[src/rtl/spi_pkg.sv]
// Shared types and default constants for the SPI burst controller.
package spi_pkg;

  localparam int DEPTH_DEFAULT  = 8;
  localparam int SS_GAP_DEFAULT = 4;

  // Burst sequencer states.
  typedef enum logic [2:0] {
    IDLE,
    SETUP,
    LOAD,
    XFER,
    HOLD
  } state_t;

endpackage

[src/rtl/sync_fifo.sv]
// Single-clock FIFO with full/empty flags and a zero-latency head output.
// Pointers carry one extra wrap bit so full and empty are told apart
// without a separate occupancy counter.
module sync_fifo #(
  parameter int WIDTH = 8,
  parameter int DEPTH = 8
) (
  input  logic             clk,
  input  logic             reset,
  input  logic             push,
  input  logic [WIDTH-1:0] push_data,
  input  logic             pop,
  output logic [WIDTH-1:0] pop_data,
  output logic             full,
  output logic             empty
);

  localparam int AW = $clog2(DEPTH);

  logic [WIDTH-1:0] mem [DEPTH];
  logic [AW:0]      wr_ptr_reg;
  logic [AW:0]      rd_ptr_reg;
  logic             do_push;
  logic             do_pop;

  assign empty = (wr_ptr_reg == rd_ptr_reg);
  assign full  = (wr_ptr_reg[AW] != rd_ptr_reg[AW]) &&
                 (wr_ptr_reg[AW-1:0] == rd_ptr_reg[AW-1:0]);

  // A pop frees a slot in the same cycle, so a push on a full FIFO is
  // accepted when it coincides with a pop.
  assign do_pop  = pop && !empty;
  assign do_push = push && (!full || do_pop);

  // The head has to be visible without a read cycle, so the read is
  // combinational from the storage array.
  assign pop_data = mem[rd_ptr_reg[AW-1:0]];

  // Storage write; no reset needed on the data itself.
  always_ff @(posedge clk) begin
    if (do_push) begin
      mem[wr_ptr_reg[AW-1:0]] <= push_data;
    end
  end

  // Pointer update.
  always_ff @(posedge clk) begin
    if (reset) begin
      wr_ptr_reg <= '0;
      rd_ptr_reg <= '0;
    end else begin
      if (do_push) wr_ptr_reg <= wr_ptr_reg + (AW+1)'(1);
      if (do_pop)  rd_ptr_reg <= rd_ptr_reg + (AW+1)'(1);
    end
  end

endmodule

[src/rtl/spi_burst_ctrl.sv]
// SPI burst controller: sequences slave-select setup, a run of byte
// transfers through an external byte engine, and slave-select hold.
// Optional feature: define SPI_BURST_TIMEOUT_EN to add a 16-bit XFER
// watchdog that aborts a stuck byte and raises sticky timeout_err.
module spi_burst_ctrl
  import spi_pkg::*;
#(
  parameter  int DEPTH  = DEPTH_DEFAULT,
  parameter  int NUM_SS = 2,
  parameter  int SS_GAP = SS_GAP_DEFAULT,
  localparam int SS_W   = (NUM_SS > 1) ? $clog2(NUM_SS) : 1
) (
  input  logic              clk,
  input  logic              reset,
  input  logic              cmd_valid,
  output logic              cmd_ready,
  input  logic [3:0]        cmd_len,
  input  logic [SS_W-1:0]   cmd_ss,
  input  logic              tx_wr,
  input  logic [7:0]        tx_data,
  output logic              tx_full,
  input  logic              rx_rd,
  output logic [7:0]        rx_data,
  output logic              rx_empty,
  output logic              busy,
  output logic              done_tick,
  output logic              rx_ovf,
`ifdef SPI_BURST_TIMEOUT_EN
  output logic              timeout_err,
`endif
  output logic [NUM_SS-1:0] ss_n,
  output logic              spi_start,
  output logic [7:0]        spi_din,
  input  logic [7:0]        spi_dout,
  input  logic              spi_done_tick,
  input  logic              spi_ready
);

  localparam int GAP_W = (SS_GAP > 1) ? $clog2(SS_GAP) : 1;
  localparam logic [GAP_W-1:0] GAP_LAST = GAP_W'(SS_GAP - 1);

  state_t            state_reg, state_next;
  logic [GAP_W-1:0]  gap_cnt_reg, gap_cnt_next;
  logic [3:0]        byte_cnt_reg, byte_cnt_next;
  logic [3:0]        len_reg, len_next;
  logic [NUM_SS-1:0] ss_n_reg, ss_n_next;
  logic              done_tick_reg, done_tick_next;
  logic              rx_ovf_reg;
  logic [NUM_SS-1:0] sel_n;
  logic              tx_pop, tx_empty;
  logic              rx_push, rx_full;
`ifdef SPI_BURST_TIMEOUT_EN
  logic [15:0]       wdog_reg;
  logic              timeout_err_reg;
  logic              wdog_expired;
`endif

  sync_fifo #(.WIDTH(8), .DEPTH(DEPTH)) u_tx_fifo (
    .clk       (clk),
    .reset     (reset),
    .push      (tx_wr),
    .push_data (tx_data),
    .pop       (tx_pop),
    .pop_data  (spi_din),
    .full      (tx_full),
    .empty     (tx_empty)
  );

  sync_fifo #(.WIDTH(8), .DEPTH(DEPTH)) u_rx_fifo (
    .clk       (clk),
    .reset     (reset),
    .push      (rx_push),
    .push_data (spi_dout),
    .pop       (rx_rd),
    .pop_data  (rx_data),
    .full      (rx_full),
    .empty     (rx_empty)
  );

  // One-hot-low select decode; an index with no matching line selects none.
  for (genvar gi = 0; gi < NUM_SS; gi++) begin : g_sel
    assign sel_n[gi] = (cmd_ss != SS_W'(gi));
  end

`ifdef SPI_BURST_TIMEOUT_EN
  assign wdog_expired = (wdog_reg == 16'hFFFF);
`endif

  // Next-state, counters and per-cycle strobes.
  always_comb begin
    state_next     = state_reg;
    gap_cnt_next   = gap_cnt_reg;
    byte_cnt_next  = byte_cnt_reg;
    len_next       = len_reg;
    ss_n_next      = ss_n_reg;
    done_tick_next = 1'b0;
    cmd_ready      = 1'b0;
    spi_start      = 1'b0;
    tx_pop         = 1'b0;
    rx_push        = 1'b0;
    unique case (state_reg)
      IDLE: begin
        cmd_ready = 1'b1;
        if (cmd_valid) begin
          len_next      = cmd_len;
          ss_n_next     = sel_n;
          gap_cnt_next  = '0;
          byte_cnt_next = '0;
          state_next    = SETUP;
        end
      end
      SETUP: begin
        if (gap_cnt_reg == GAP_LAST) begin
          gap_cnt_next = '0;
          state_next   = LOAD;
        end else begin
          gap_cnt_next = gap_cnt_reg + GAP_W'(1);
        end
      end
      LOAD: begin
        if (spi_ready && !tx_empty) begin
          spi_start  = 1'b1;
          tx_pop     = 1'b1;
          state_next = XFER;
        end
      end
      XFER: begin
        if (spi_done_tick) begin
          rx_push = 1'b1;
          if (byte_cnt_reg == len_reg) begin
            gap_cnt_next = '0;
            state_next   = HOLD;
          end else begin
            byte_cnt_next = byte_cnt_reg + 4'd1;
            state_next    = LOAD;
          end
        end
`ifdef SPI_BURST_TIMEOUT_EN
        else if (wdog_expired) begin
          gap_cnt_next = '0;
          state_next   = HOLD;
        end
`endif
      end
      HOLD: begin
        if (gap_cnt_reg == GAP_LAST) begin
          gap_cnt_next   = '0;
          ss_n_next      = '1;
          done_tick_next = 1'b1;
          state_next     = IDLE;
        end else begin
          gap_cnt_next = gap_cnt_reg + GAP_W'(1);
        end
      end
      default: state_next = IDLE;
    endcase
  end

  // State and datapath registers.
  always_ff @(posedge clk) begin
    if (reset) begin
      state_reg     <= IDLE;
      gap_cnt_reg   <= '0;
      byte_cnt_reg  <= '0;
      len_reg       <= '0;
      ss_n_reg      <= '1;
      done_tick_reg <= 1'b0;
    end else begin
      state_reg     <= state_next;
      gap_cnt_reg   <= gap_cnt_next;
      byte_cnt_reg  <= byte_cnt_next;
      len_reg       <= len_next;
      ss_n_reg      <= ss_n_next;
      done_tick_reg <= done_tick_next;
    end
  end

  // Sticky overflow: a received byte is lost only if RX is full and no
  // read frees a slot in the same cycle.
  always_ff @(posedge clk) begin
    if (reset) begin
      rx_ovf_reg <= 1'b0;
    end else if (rx_push && rx_full && !rx_rd) begin
      rx_ovf_reg <= 1'b1;
    end
  end

`ifdef SPI_BURST_TIMEOUT_EN
  // Watchdog counts consecutive XFER cycles and latches an abort.
  always_ff @(posedge clk) begin
    if (reset) begin
      wdog_reg        <= '0;
      timeout_err_reg <= 1'b0;
    end else begin
      wdog_reg <= (state_reg == XFER) ? wdog_reg + 16'd1 : 16'd0;
      if (state_reg == XFER && !spi_done_tick && wdog_expired) begin
        timeout_err_reg <= 1'b1;
      end
    end
  end

  assign timeout_err = timeout_err_reg;
`endif

  assign busy      = (state_reg != IDLE);
  assign ss_n      = ss_n_reg;
  assign done_tick = done_tick_reg;
  assign rx_ovf    = rx_ovf_reg;

endmodule

[config.mk]
export PLATFORM = ihp-sg13g2
export DESIGN_NAME = spi_burst_ctrl
export DESIGN_NICKNAME = d
export VERILOG_FILES = /design/src/rtl/spi_pkg.sv /design/src/rtl/sync_fifo.sv /design/src/rtl/spi_burst_ctrl.sv
export SDC_FILE = /design/constraint.sdc
export NUM_CORES = 1
export LEC_CHECK = 0
export BUFFER_PORTS_ARGS = -buffer_cell sg13g2_buf_2
export CORE_MARGIN = 35
export CORE_UTILIZATION = 39
export CTS_BUF_LIST = sg13g2_buf_8
export DETAILED_ROUTE_END_ITERATION = 8
export PLACE_DENSITY = 0.67
export SYNTH_ARGS = -nofsm -noshare
export SYNTH_HDL_FRONTEND = slang
export SYNTH_SLANG_ARGS = --single-unit
[constraint.sdc]
create_clock -name clk -period 2.77 [get_ports clk]
set_input_delay 0.277 -clock clk [delete_from_list [all_inputs] [get_ports clk]]
set_output_delay 0.277 -clock clk [all_outputs]
set_load 0.05 [all_outputs]
==> implementation parameters, run 1 <==
Parameter                              Value

Place
  Worst Setup Slack post-DPL    0.818 ns
  Instance area at placement    15900 um^2
  Final HPWL from detailed placement    between 15000 and 20000 um
  Number of placed cells counting well taps    between 700 and 800
  IO Port Bufs    52
  Routability cong.    0.497

Pwr
  Part of the power in the clock network    31.0%
  Register share of total power    56.9%
  Internal power summed over all cells    between 5 and 6 mW
  Net switching component of the power    approximately 1.2 mW
  Power density over the cells    379 nW/um^2
  Switch share    18.9%
  Lkg Pwr    1320 nW
  Worst VDD drop    4910 uV
  Logic gate share of total power    between 10 and 15%

Detailed routing
  Wirelength, routed    about 23000 um
  Via density per instance    5.57
  Detailed Route Iter0 Violations    between 150 and 200
  DRC violations left    0
  Residual antenna-violating net count after detailed routing    0
  Count of vias placed by the detailed router    4693
  Wire length per cell after detailed routing    27.9 um
  Iteration count of the initial detailed-routing pass    4

Cells and area
  Final design area excluding fillers    17100 um^2
  Layout overhead on the synthesized area    16.0%
  Total area of sequential cells    8180 um^2
  Share of the core filled with cells in the final layout    46.6%
  Net total in the final layout    865
  Number of diodes added for antenna fixing    0
  Footprint of the multi-input gates    between 5000 and 6000 um^2
  Post-layout instance count excluding filler cells    approximately 840
  Share of layout cells above drive strength 1    13.9%
  Filler cell count in the final layout    a little over 2000

Worst setup path
  Start point of the critical path    state_reg[1]$_SDFFE_PP0P_
  Delay contributed by the slowest stage of the critical path    0.68 ns
  FF-to-FF End    u_tx_fifo.mem[6][2]$_DFFE_PP_
  Startpoint-to-endpoint class of the critical path    register to register
  Kind of end point of the critical path    register
  Crit Reg-Reg Startpoint    state_reg[1]$_SDFFE_PP0P_
  Reg2reg path depth    5
  Crit Path Max Fanout    8
  Worst-case register-to-register setup slack    between 0.8 and 0.9 ns
  Arrival time at the worst endpoint    ~2.1 ns
  Slowest stage cell, crit path    sg13g2_nand4_1
  Cell breakdown of the critical path    nor2b_2 > nand3b_1 > nand2_2 > nand4_1 > mux2_1
  Kind of start point of the critical path    register
  Required time at the endpoint of the critical path    2.95 ns

Floorplan
  Core region area    between 30000 and 40000 um^2
  Tapcells    0
  Die area    70000 um^2
  Number of standard-cell rows in the floorplan    50
  Number of top-level pins    53
  Initial Utilization    40.2%
  Die width    265 um
  Die span in y    approximately 260 um

Timing
  Peak Freq    518 MHz
  Endpoints failing setup    0
  Pins over their fanout limit    1
  Worst relative slew slack    67.4%
  Final setup skew    0.0148 ns
  Count of final max-slew check failures    0
  Worst-margin pin slew    0.818 ns
  Final Hold Fails    0
  Final worst path period need    1.93 ns
  Unrepaired setup endpoints after global routing    no
  Part of the cycle the worst path needs    69.7%
  Smallest setup slack after layout    between 0.8 and 0.9 ns
  Setup TNS after final layout    0 ns

CTS
  Resized cells post-CTS    0
  # clock sinks    167
  Number of clock buffers inserted by TritonCTS    49
  Reg clk slew, reported paths    0.03 ns
  Clock Path Buffers    3
  Latest clock arrival within the worst-skew pair    0.31 ns
  Number of hold buffers added after cts    0
  CTS tree    built
  H-tree depth reported by CTS    5
  Setup Fix Bufs, Post-CTS    0
  CTS Root Buffer Type    sg13g2_buf_8

Synth
  Number of storage elements in the synthesis netlist    167
  Yosys warning count    1
  Summed instance area of the synthesized netlist    14800 um^2
  Average instance area after synthesis    around 24 um^2
  Count of distinct cell types in the synthesized netlist    37
  Post-Synthesis Cells    605
  Share of the yosys chip area belonging to registers    55.4%

GRT
  Wire length of the first global-routing pass    36500 um
  Aggregate global routing overflow    0
  Largest net degree at the start of global routing    17
  Vias in the first global route    5218
  GRT Util Overall    4.57%
  Initial antenna violation count    0

Min path
  Startpoint of the lowest-slack hold path    reset
  Cell depth of the worst hold path    2
  Hold Crit Endpoint    u_tx_fifo.rd_ptr_reg[3]$_SDFFE_PP0P_
  Min-delay worst type    input pin to register

Outcome
  Violations in the final reports    fanout limit
  Run status    complete, but fails checks

Job
  Max-cap violations    0
-- critical path, delay by kind of cell (launching register included) --
family | cells | cell delay [ns]
flops | 1 | 0.24
simple gates | 4 | 1.28
mux | 1 | 0.27
-- placed cells by master, fill, tap and decap left out, types with 2 or more instances in the layout --
cell / count
sg13g2_nand3_1: 7
sg13g2_nand3b_1: 6
sg13g2_nand4_1: 10
sg13g2_nor2_1: 24
sg13g2_buf_2: 52
sg13g2_dfrbpq_1: 167
sg13g2_nor3_1: 7
sg13g2_mux4_1: 32
sg13g2_nand2b_1: 7
sg13g2_o21ai_1: 10
sg13g2_a21o_1: 3
sg13g2_inv_1: 21
sg13g2_a221oi_1: 3
sg13g2_xor2_1: 10
sg13g2_nor3_2: 3
sg13g2_buf_1: 24
sg13g2_and2_1: 9
sg13g2_and4_1: 2
sg13g2_tiehi: 167
sg13g2_buf_8: 49
sg13g2_nand2_1: 25
sg13g2_or2_1: 3
sg13g2_nor4_2: 9
sg13g2_xnor2_1: 18
sg13g2_nor2b_1: 3
sg13g2_a21oi_1: 19
sg13g2_mux2_1: 144
-- power by group through the flow --
stage               Combinational (mW)  Sequential, mW  Clock (mW)
detailed placement               0.795            3.72           0
CTS                              0.799            3.69        2.04
global placement                 0.788            3.72           0
global route                     0.864            3.71        2.16
floorplan                        0.643            3.69           0
finish                           0.787            3.69        2.01
-- metrics by stage --
stage	hold WS, ns	total power [mW]
floorplan	0.286	4.33
CTS	0.117	6.54
detailed placement	0.296	4.52
global route	0.106	6.73
global placement	0.285	4.50
finish	0.137	6.49
-- Yosys cell counts --
| library cell | count | share of area, % |
|---|---|---|
| sg13g2_nor4_2 | 9 | 1.3 |
| sg13g2_buf_1 | 33 | 1.6 |
| sg13g2_nand2b_1 | 7 | 0.43 |
| sg13g2_and2_1 | 9 | 0.55 |
| sg13g2_buf_16 | 1 | 0.31 |
| sg13g2_buf_8 | 6 | 0.96 |
| sg13g2_buf_2 | 8 | 0.49 |
| sg13g2_nor2b_2 | 1 | 0.086 |
| sg13g2_mux2_1 | 144 | 18 |
| sg13g2_nand2_1 | 25 | 1.2 |
| sg13g2_xor2_1 | 10 | 0.98 |
| sg13g2_nor3_1 | 7 | 0.43 |
| sg13g2_or4_1 | 1 | 0.098 |
| sg13g2_a21oi_2 | 1 | 0.098 |
| sg13g2_and3_1 | 1 | 0.086 |
| sg13g2_nor2b_1 | 3 | 0.18 |
| sg13g2_a21o_1 | 3 | 0.26 |
| sg13g2_or2_1 | 3 | 0.18 |
| sg13g2_nand3_1 | 7 | 0.43 |
| sg13g2_and4_1 | 2 | 0.20 |
| sg13g2_a21oi_1 | 19 | 1.2 |
| sg13g2_nand2_2 | 1 | 0.074 |
| sg13g2_mux4_1 | 32 | 8.3 |
| sg13g2_a221oi_1 | 3 | 0.29 |
| sg13g2_nor4_1 | 1 | 0.074 |
| sg13g2_inv_1 | 14 | 0.52 |
| sg13g2_xnor2_1 | 18 | 1.8 |
| sg13g2_nor3_2 | 3 | 0.33 |
| sg13g2_dfrbpq_1 | 167 | 55 |
| sg13g2_and2_2 | 1 | 0.074 |
| sg13g2_nand3b_1 | 6 | 0.52 |
| sg13g2_nor2_1 | 24 | 1.2 |
| sg13g2_a22oi_1 | 1 | 0.073 |
| sg13g2_tiehi | 1 | 0.049 |
| sg13g2_nand4_1 | 10 | 0.74 |
| sg13g2_buf_4 | 13 | 1.3 |
| sg13g2_o21ai_1 | 10 | 0.61 |
-- metal layers --
layer / up-vias / global-route usage [%] / routed length, um
Metal1: 2624 / - / -
Metal2: 2043 / 11.2 / 13200
Metal3: 26 / 7.43 / 10200
Metal4: 0 / 0 / 77
Metal5: - / 0 / 0
-- logic make-up after synthesis --
family                 synth area share, %
multiplexers                          25.9
buffers and inverters                 5.17
AND/OR/NAND/NOR                       8.22
AO/OA/AOI/OAI                         2.50
flip-flops                            55.4
XOR/XNOR                              2.75
other                               0.0491
-- final cells by class --
class	instances	area share, %
clock inverter	7	0.222
tie	167	7.07
inverter	14	0.445
timing repair buffer	76	3.77
clock buffer	49	6.75
sequential	167	47.8
multi-input combinational	362	34.0
-- how the worst max path moves through the flow --
| stage | depth (start not counted) | end | slack (ns) |
|---|---|---|---|
| after floorplan | 7 | u_tx_fifo.mem[3][0]$_DFFE_PP_ | 1.19 |
| after global placement | 5 | u_tx_fifo.mem[6][3]$_DFFE_PP_ | 0.84 |
| after detailed placement | 5 | u_tx_fifo.mem[6][7]$_DFFE_PP_ | 0.82 |
| after CTS | 5 | u_tx_fifo.mem[6][7]$_DFFE_PP_ | 0.80 |
| after global routing | 5 | u_tx_fifo.mem[6][2]$_DFFE_PP_ | 0.62 |
| final | 5 | u_tx_fifo.mem[6][2]$_DFFE_PP_ | 0.84 |
Power figures use the tool's default switching activity.
==> run 2: changes to the inputs <==
--- a/config.mk
+++ b/config.mk
@@ -10,7 +10,7 @@
 export CORE_UTILIZATION = 39
 export CTS_BUF_LIST = sg13g2_buf_8
 export DETAILED_ROUTE_END_ITERATION = 8
-export PLACE_DENSITY = 0.67
+export PLACE_DENSITY = 0.69
 export SYNTH_ARGS = -nofsm -noshare
 export SYNTH_HDL_FRONTEND = slang
 export SYNTH_SLANG_ARGS = --single-unit
==> constraint.sdc (replaced) <==
create_clock -name clk -period 1.6 [get_ports clk]
set_input_delay 0.16 -clock clk [delete_from_list [all_inputs] [get_ports clk]]
set_output_delay 0.16 -clock clk [all_outputs]
set_load 0.05 [all_outputs]
==> implementation parameters, run 2 (synthesis gave the netlist of run 1 again) <==
Parameter                              Value

Worst setup path
  Delay contributed by the slowest stage of the critical path    0.26 ns (-0.42 ns)
  Slowest stage cell, crit path    sg13g2_mux4_1
  Worst-case register-to-register setup slack    0.16 ns (-0.68 ns)
  Kind of start point of the critical path    register
  Startpoint-to-endpoint class of the critical path    register to output port
  Crit Path Max Fanout    8 (unchanged)
  Arrival time at the worst endpoint    1.33 ns (-0.78 ns)
  Most frequent cell on the critical path    sg13g2_buf_2
  Cell breakdown of the critical path    buf_8 > buf_2 > mux4_1 > mux2_1 > buf_2
  Kind of end point of the critical path    output port
  Required time at the endpoint of the critical path    1.44 ns (-1.51 ns)

Pwr
  Lkg Pwr    1310 nW (-0.88%)
  Overall power    11.3 mW (+74%)
  Worst VDD drop    8910 uV (+82%)
  Power density over the cells    646 nW/um^2 (+71%)

Job
  Max-cap violations    0 (unchanged)

Timing
  Peak Freq    670 MHz
  Final setup skew    0.00487 ns (-0.00991 ns)
  Final hold slack    0.0272 ns (-0.110 ns)
  Final worst path period need    ~1.5 ns
  Worst-margin pin slew    0.356 ns (-0.462 ns)
  Part of the cycle the worst path needs    93.3%
  Count of final max-slew check failures    0 (unchanged)
  Final Hold Fails    0 (unchanged)
  Worst relative slew slack    85.8% (+18 points)
  Unrepaired setup endpoints after global routing    no
  Endpoints failing setup    0 (unchanged)
  Smallest setup slack after layout    0.107 ns (-0.732 ns)
  Pins over their fanout limit    1 (unchanged)

GRT
  Wire length of the first global-routing pass    36200 um (-0.73%)
  GRT Util Overall    4.53% (-0.039 points)
  Most Used Layer, Global Route    Metal2
  Metal2 usage in global routing    11.1% (-0.13 points)
  Metal4 track demand over resource    0% (unchanged)
  Aggregate global routing overflow    0 (unchanged)
  Vias in the first global route    5307 (+1.7%)
  Initial antenna violation count    0 (unchanged)
  Routing usage on Metal3    7.40% (-0.039 points)
  Largest net degree at the start of global routing    17 (unchanged)

Outcome
  Run status    complete, but fails checks
  Violations in the final reports    fanout limit

Place
  Final HPWL from detailed placement    17100 um (+1.4%)
  Worst Setup Slack post-DPL    -0.0276 ns (-0.846 ns)
  Number of placed cells counting well taps    806 (+2.5%)
  IO Port Bufs    52 (unchanged)
  Routability cong.    0.495 (-0.32%)

CTS
  # clock sinks    167 (unchanged)
  CTS Root Buffer Type    sg13g2_buf_8
  Clock Path Buffers    3 (unchanged)
  CTS tree    built
  Reg clk slew, reported paths    0.03 ns (about the same)
  Number of hold buffers added after cts    0 (unchanged)
  Latest clock arrival within the worst-skew pair    0.30 ns (about the same)
  H-tree depth reported by CTS    5 (unchanged)
  Number of clock buffers inserted by TritonCTS    49 (unchanged)

Cells and area
  Share of layout cells above drive strength 1    15.9% (+2.0 points)
  Share of the core filled with cells in the final layout    47.5% (+0.83 points)
  Post-layout instance count excluding filler cells    868 (+3.1%)
  Net total in the final layout    891 (+3.0%)
  Commonest non-fill, non-tap cell in the layout    sg13g2_tiehi
  Layout overhead on the synthesized area    18.0%
  Number of diodes added for antenna fixing    0 (unchanged)
  Filler cell count in the final layout    2048 (-0.63%)
  Leading cell types in the layout, fill and taps excluded    sg13g2_tiehi, sg13g2_dfrbpq_1, sg13g2_mux2_1, sg13g2_buf_2, sg13g2_buf_8
  Total area of sequential cells    8180 um^2 (about the same)
  Footprint of the multi-input gates    5820 um^2 (unchanged)

Floorplan
  Core region area    36700 um^2 (unchanged)
  Die area    70000 um^2 (unchanged)
  Tapcells    0 (unchanged)
  Initial Utilization    40.2% (unchanged)
  Number of standard-cell rows in the floorplan    50 (unchanged)
  Number of top-level pins    53 (unchanged)
  Die span in y    265 um (unchanged)
  Die width    265 um (unchanged)

Detailed routing
  Detailed Route Iter0 Violations    118 (-34%)
  Length of routed Metal4 wiring    162 um (+110%)
  Iteration count of the initial detailed-routing pass    4 (unchanged)
  Via density per instance    5.48 (-1.7%)
  Count of vias placed by the detailed router    4756 (+1.3%)
  Wire length per cell after detailed routing    27.2 um (-2.4%)
  Residual antenna-violating net count after detailed routing    0 (unchanged)
  Routed length on Metal2    13100 um (-0.54%)
  Metal3 wire length    10300 um (+1.2%)
  DRC violations left    0 (unchanged)
  Wirelength, routed    23600 um (+0.59%)

Min path
  Min-delay worst type    input pin to register
-- run 2: changes by cell type in the layout (fill, tap and decap cells not counted), sizes merged --
cell	before	now
buf	125	151
-- run 2: area by class of cell --
type,count,area share [%]
clock buffers,49,6.63
clock inverters,7,0.218
inverters,14,0.437
multi-input cells,362,33.4
flip-flops and latches,167,46.9
tie cells,167,6.95
repair buffers,102,5.45
-- run 2: per-layer routing --
metal   up-vias  part of all wire, %
Metal1     2671                    -
Metal2     2057                   56
Metal3       28                   44
Metal4        0                 0.69
Metal5        -                    0
-- run 2: report_power, final --
part | total, mW | switching [mW] | internal, mW
sequential | 6.38 | 0.150 | 6.23
clock | 3.47 | 1.22 | 2.25
combinational | 1.42 | 0.774 | 0.644
total | 11.3 | 2.14 | 9.12
-- run 2: path summary, 6_finish.rpt --
path,start,endpoint,cells after the start
max,register,rx_data[4],5
min,cmd_len[2],len_reg[2]$_SDFFE_PP0P_,3
max reg2reg,state_reg[0]$_SDFFE_PP0P_,u_rx_fifo.mem[6][6]$_DFFE_PP_,7
min reg2reg,rx_ovf$_SDFFE_PP0P_,rx_ovf$_SDFFE_PP0P_,2
-- run 2: what timing repair did --
action,CTS,global route
endpoints found under the setup margin,20,24
pin swaps,2,2
gates resized for setup,1,0
cloned,0,0
setup buffers,3,3
-- run 2: stage by stage --
| stage | TNS, ns | instance area (um^2) |
|---|---|---|
| finish | 0 | 17400 |
| global route | 0 | 17400 |
| global placement | -0.159 | 16100 |
| CTS | 0 | 17400 |
| detailed placement | -0.271 | 16100 |
| floorplan | 0 | 16000 |
-- run 2: worst max-delay path, delay by kind of cell, from the launching register on --
| family | cells | cell delay (ns) |
|---|---|---|
| mux | 2 | 0.38 |
| buf+inv | 3 | 0.42 |
| flops | 1 | 0.24 |
==> run 3: changes to the inputs <==
--- a/config.mk
+++ b/config.mk
@@ -11,6 +11,7 @@
 export CTS_BUF_LIST = sg13g2_buf_8
 export DETAILED_ROUTE_END_ITERATION = 8
 export PLACE_DENSITY = 0.69
+export REMOVE_ABC_BUFFERS = 1
 export SYNTH_ARGS = -nofsm -noshare
 export SYNTH_HDL_FRONTEND = slang
 export SYNTH_SLANG_ARGS = --single-unit
==> implementation parameters, run 3 (synthesis gave the netlist of run 1 again) <==
Parameter                              Value

Job
  Max-cap violations    0 (unchanged)

Timing
  Peak Freq    672 MHz (+0.42%)
  Worst-margin pin slew    0.408 ns (+0.0517 ns)
  Endpoints failing setup    0 (unchanged)
  Worst relative slew slack    83.7% (-2.1 points)
  Unrepaired setup endpoints after global routing    no
  Smallest setup slack after layout    0.113 ns (+0.00626 ns)
  Final hold slack    0.0806 ns (+0.0535 ns)
  Final Hold Fails    0 (unchanged)
  Setup TNS after final layout    0 ns (unchanged)
  Pins over their fanout limit    1 (unchanged)
  Part of the cycle the worst path needs    92.9% (-0.39 points)
  Count of final max-slew check failures    0 (unchanged)
  Final setup skew    0.00986 ns (+0.00499 ns)
  Final worst path period need    1.49 ns (-0.00626 ns)

CTS
  Clock Path Buffers    3 (unchanged)
  CTS tree    built
  CTS Root Buffer Type    sg13g2_buf_8
  Number of clock buffers inserted by TritonCTS    49 (unchanged)
  H-tree depth reported by CTS    5 (unchanged)
  Reg clk slew, reported paths    0.03 ns (about the same)
  # clock sinks    167 (unchanged)
  Resized cells post-CTS    0 (-1)
  Latest clock arrival within the worst-skew pair    0.31 ns (about the same)

Cells and area
  Share of layout cells above drive strength 1    15.5% (-0.38 points)
  Filler cell count in the final layout    2024 (-1.2%)
  Footprint of the multi-input gates    5820 um^2 (unchanged)
  Final design area excluding fillers    17500 um^2 (+0.23%)
  Post-layout instance count excluding filler cells    870 (+0.23%)
  Layout overhead on the synthesized area    18.3%
  Share of the core filled with cells in the final layout    47.6% (+0.11 points)
  Net total in the final layout    893 (+0.22%)
  Leading cell types in the layout, fill and taps excluded    sg13g2_dfrbpq_1, sg13g2_tiehi, sg13g2_mux2_1, sg13g2_buf_2, sg13g2_buf_8
  Total area of sequential cells    8180 um^2 (about the same)
  Number of diodes added for antenna fixing    0 (unchanged)

Outcome
  Violations in the final reports    fanout limit
  Run status    complete, but fails checks

Worst setup path
  Arrival time at the worst endpoint    1.33 ns (about the same)
  Required time at the endpoint of the critical path    1.44 ns (about the same)
  Slowest stage cell, crit path    sg13g2_mux4_1
  Crit Path Max Fanout    8 (unchanged)
  Most frequent cell on the critical path    sg13g2_buf_2
  Startpoint-to-endpoint class of the critical path    register to output port
  Kind of start point of the critical path    register
  Delay contributed by the slowest stage of the critical path    0.30 ns (+0.04 ns)
  Kind of end point of the critical path    output port
  Cell breakdown of the critical path    buf_2 > mux4_1 > mux2_1 > buf_2

GRT
  Metal2 usage in global routing    10.3% (-0.74 points)
  Wire length of the first global-routing pass    36700 um (+1.3%)
  Aggregate global routing overflow    0 (unchanged)
  Most Used Layer, Global Route    Metal2
  Vias in the first global route    5450 (+2.7%)
  Initial antenna violation count    0 (unchanged)
  Largest net degree at the start of global routing    17 (unchanged)
  GRT Util Overall    4.52% (about the same)
  Metal4 track demand over resource    0% (unchanged)
  Routing usage on Metal3    7.97% (+0.58 points)

Pwr
  Lkg Pwr    1310 nW (+0.13%)
  Power density over the cells    647 nW/um^2 (+0.11%)
  Overall power    11.3 mW (+0.34%)
  Worst VDD drop    6250 uV (-30%)

Floorplan
  Core region area    36700 um^2 (unchanged)
  Die width    265 um (unchanged)
  Die area    70000 um^2 (unchanged)
  Initial Utilization    40.2% (unchanged)
  Tapcells    0 (unchanged)
  Number of standard-cell rows in the floorplan    50 (unchanged)
  Number of top-level pins    53 (unchanged)
  Die span in y    265 um (unchanged)

Detailed routing
  Via density per instance    5.63 (+2.7%)
  Wire length per cell after detailed routing    27.2 um (about the same)
  Count of vias placed by the detailed router    4896 (+2.9%)
  Wirelength, routed    23700 um (+0.18%)
  Residual antenna-violating net count after detailed routing    0 (unchanged)
  DRC violations left    0 (unchanged)
  Detailed Route Iter0 Violations    163 (+38%)
  Iteration count of the initial detailed-routing pass    4 (unchanged)

Place
  Number of placed cells counting well taps    802 (-0.50%)
  Worst Setup Slack post-DPL    -0.00752 ns (+0.0200 ns)
  Final HPWL from detailed placement    17000 um (-0.63%)
  Routability cong.    0.500 (+1.1%)
  IO Port Bufs    52 (unchanged)
  Instance area at placement    16100 um^2 (-0.34%)

Min path
  Min-delay worst type    input pin to register
-- run 3: cell count changes in the layout (fill, tap and decap cells not counted) --
| cell | delta |
|---|---|
| sg13g2_dfrbpq_2 | -1 |
| sg13g2_dlygate4sd3_1 | +5 |
| sg13g2_buf_2 | -1 |
| sg13g2_buf_8 | -1 |
| sg13g2_dfrbpq_1 | +1 |
| sg13g2_buf_1 | -1 |
-- run 3: repair_timing --
| action | CTS | global route |
|---|---|---|
| hold buffers | 1 | 4 |
| hold endpoints to repair | 1 | 4 |
| pin swaps | 1 | 5 |
| setup endpoints to repair | 11 | 48 |
| setup buffers | 1 | 6 |
-- run 3: final cells by class --
class	instances	area share [%]
clock buffers	49	6.61
inverters	14	0.436
multi-input cells	362	33.3
repair buffers	104	5.68
clock inverters	7	0.218
tie cells	167	6.93
flip-flops and latches	167	46.8
-- run 3: layer usage --
metal / vias up / routed length [um]
Metal5: - / 6
Metal4: 4 / 118
Metal3: 34 / 11300
Metal2: 2189 / 12300
Metal1: 2669 / -
-- run 3: worst paths after layout --
check | start | depth (start not counted) | slack (ns) | end
setup / recovery | register | 4 | 0.11 | rx_data[2]
hold / removal | cmd_ss | 4 | 0.08 | ss_n[1]$_SDFFE_PP1P_
setup reg to reg | state_reg[1]$_SDFFE_PP0P_ | 8 | 0.14 | u_rx_fifo.mem[6][0]$_DFFE_PP_
hold reg to reg | rx_ovf$_SDFFE_PP0P_ | 2 | 0.29 | rx_ovf$_SDFFE_PP0P_
-- run 3: worst max-delay path, delay by kind of cell (launching register included) --
kind	cells	cell delay, ns
buffers and inverters	2	0.38
DFF	1	0.22
muxes	2	0.42
-- run 3: power by group --
part           switching [mW]  internal [mW]
sequential              0.152           6.23
clock                    1.25           2.25
combinational           0.780          0.647
total                    2.18           9.13
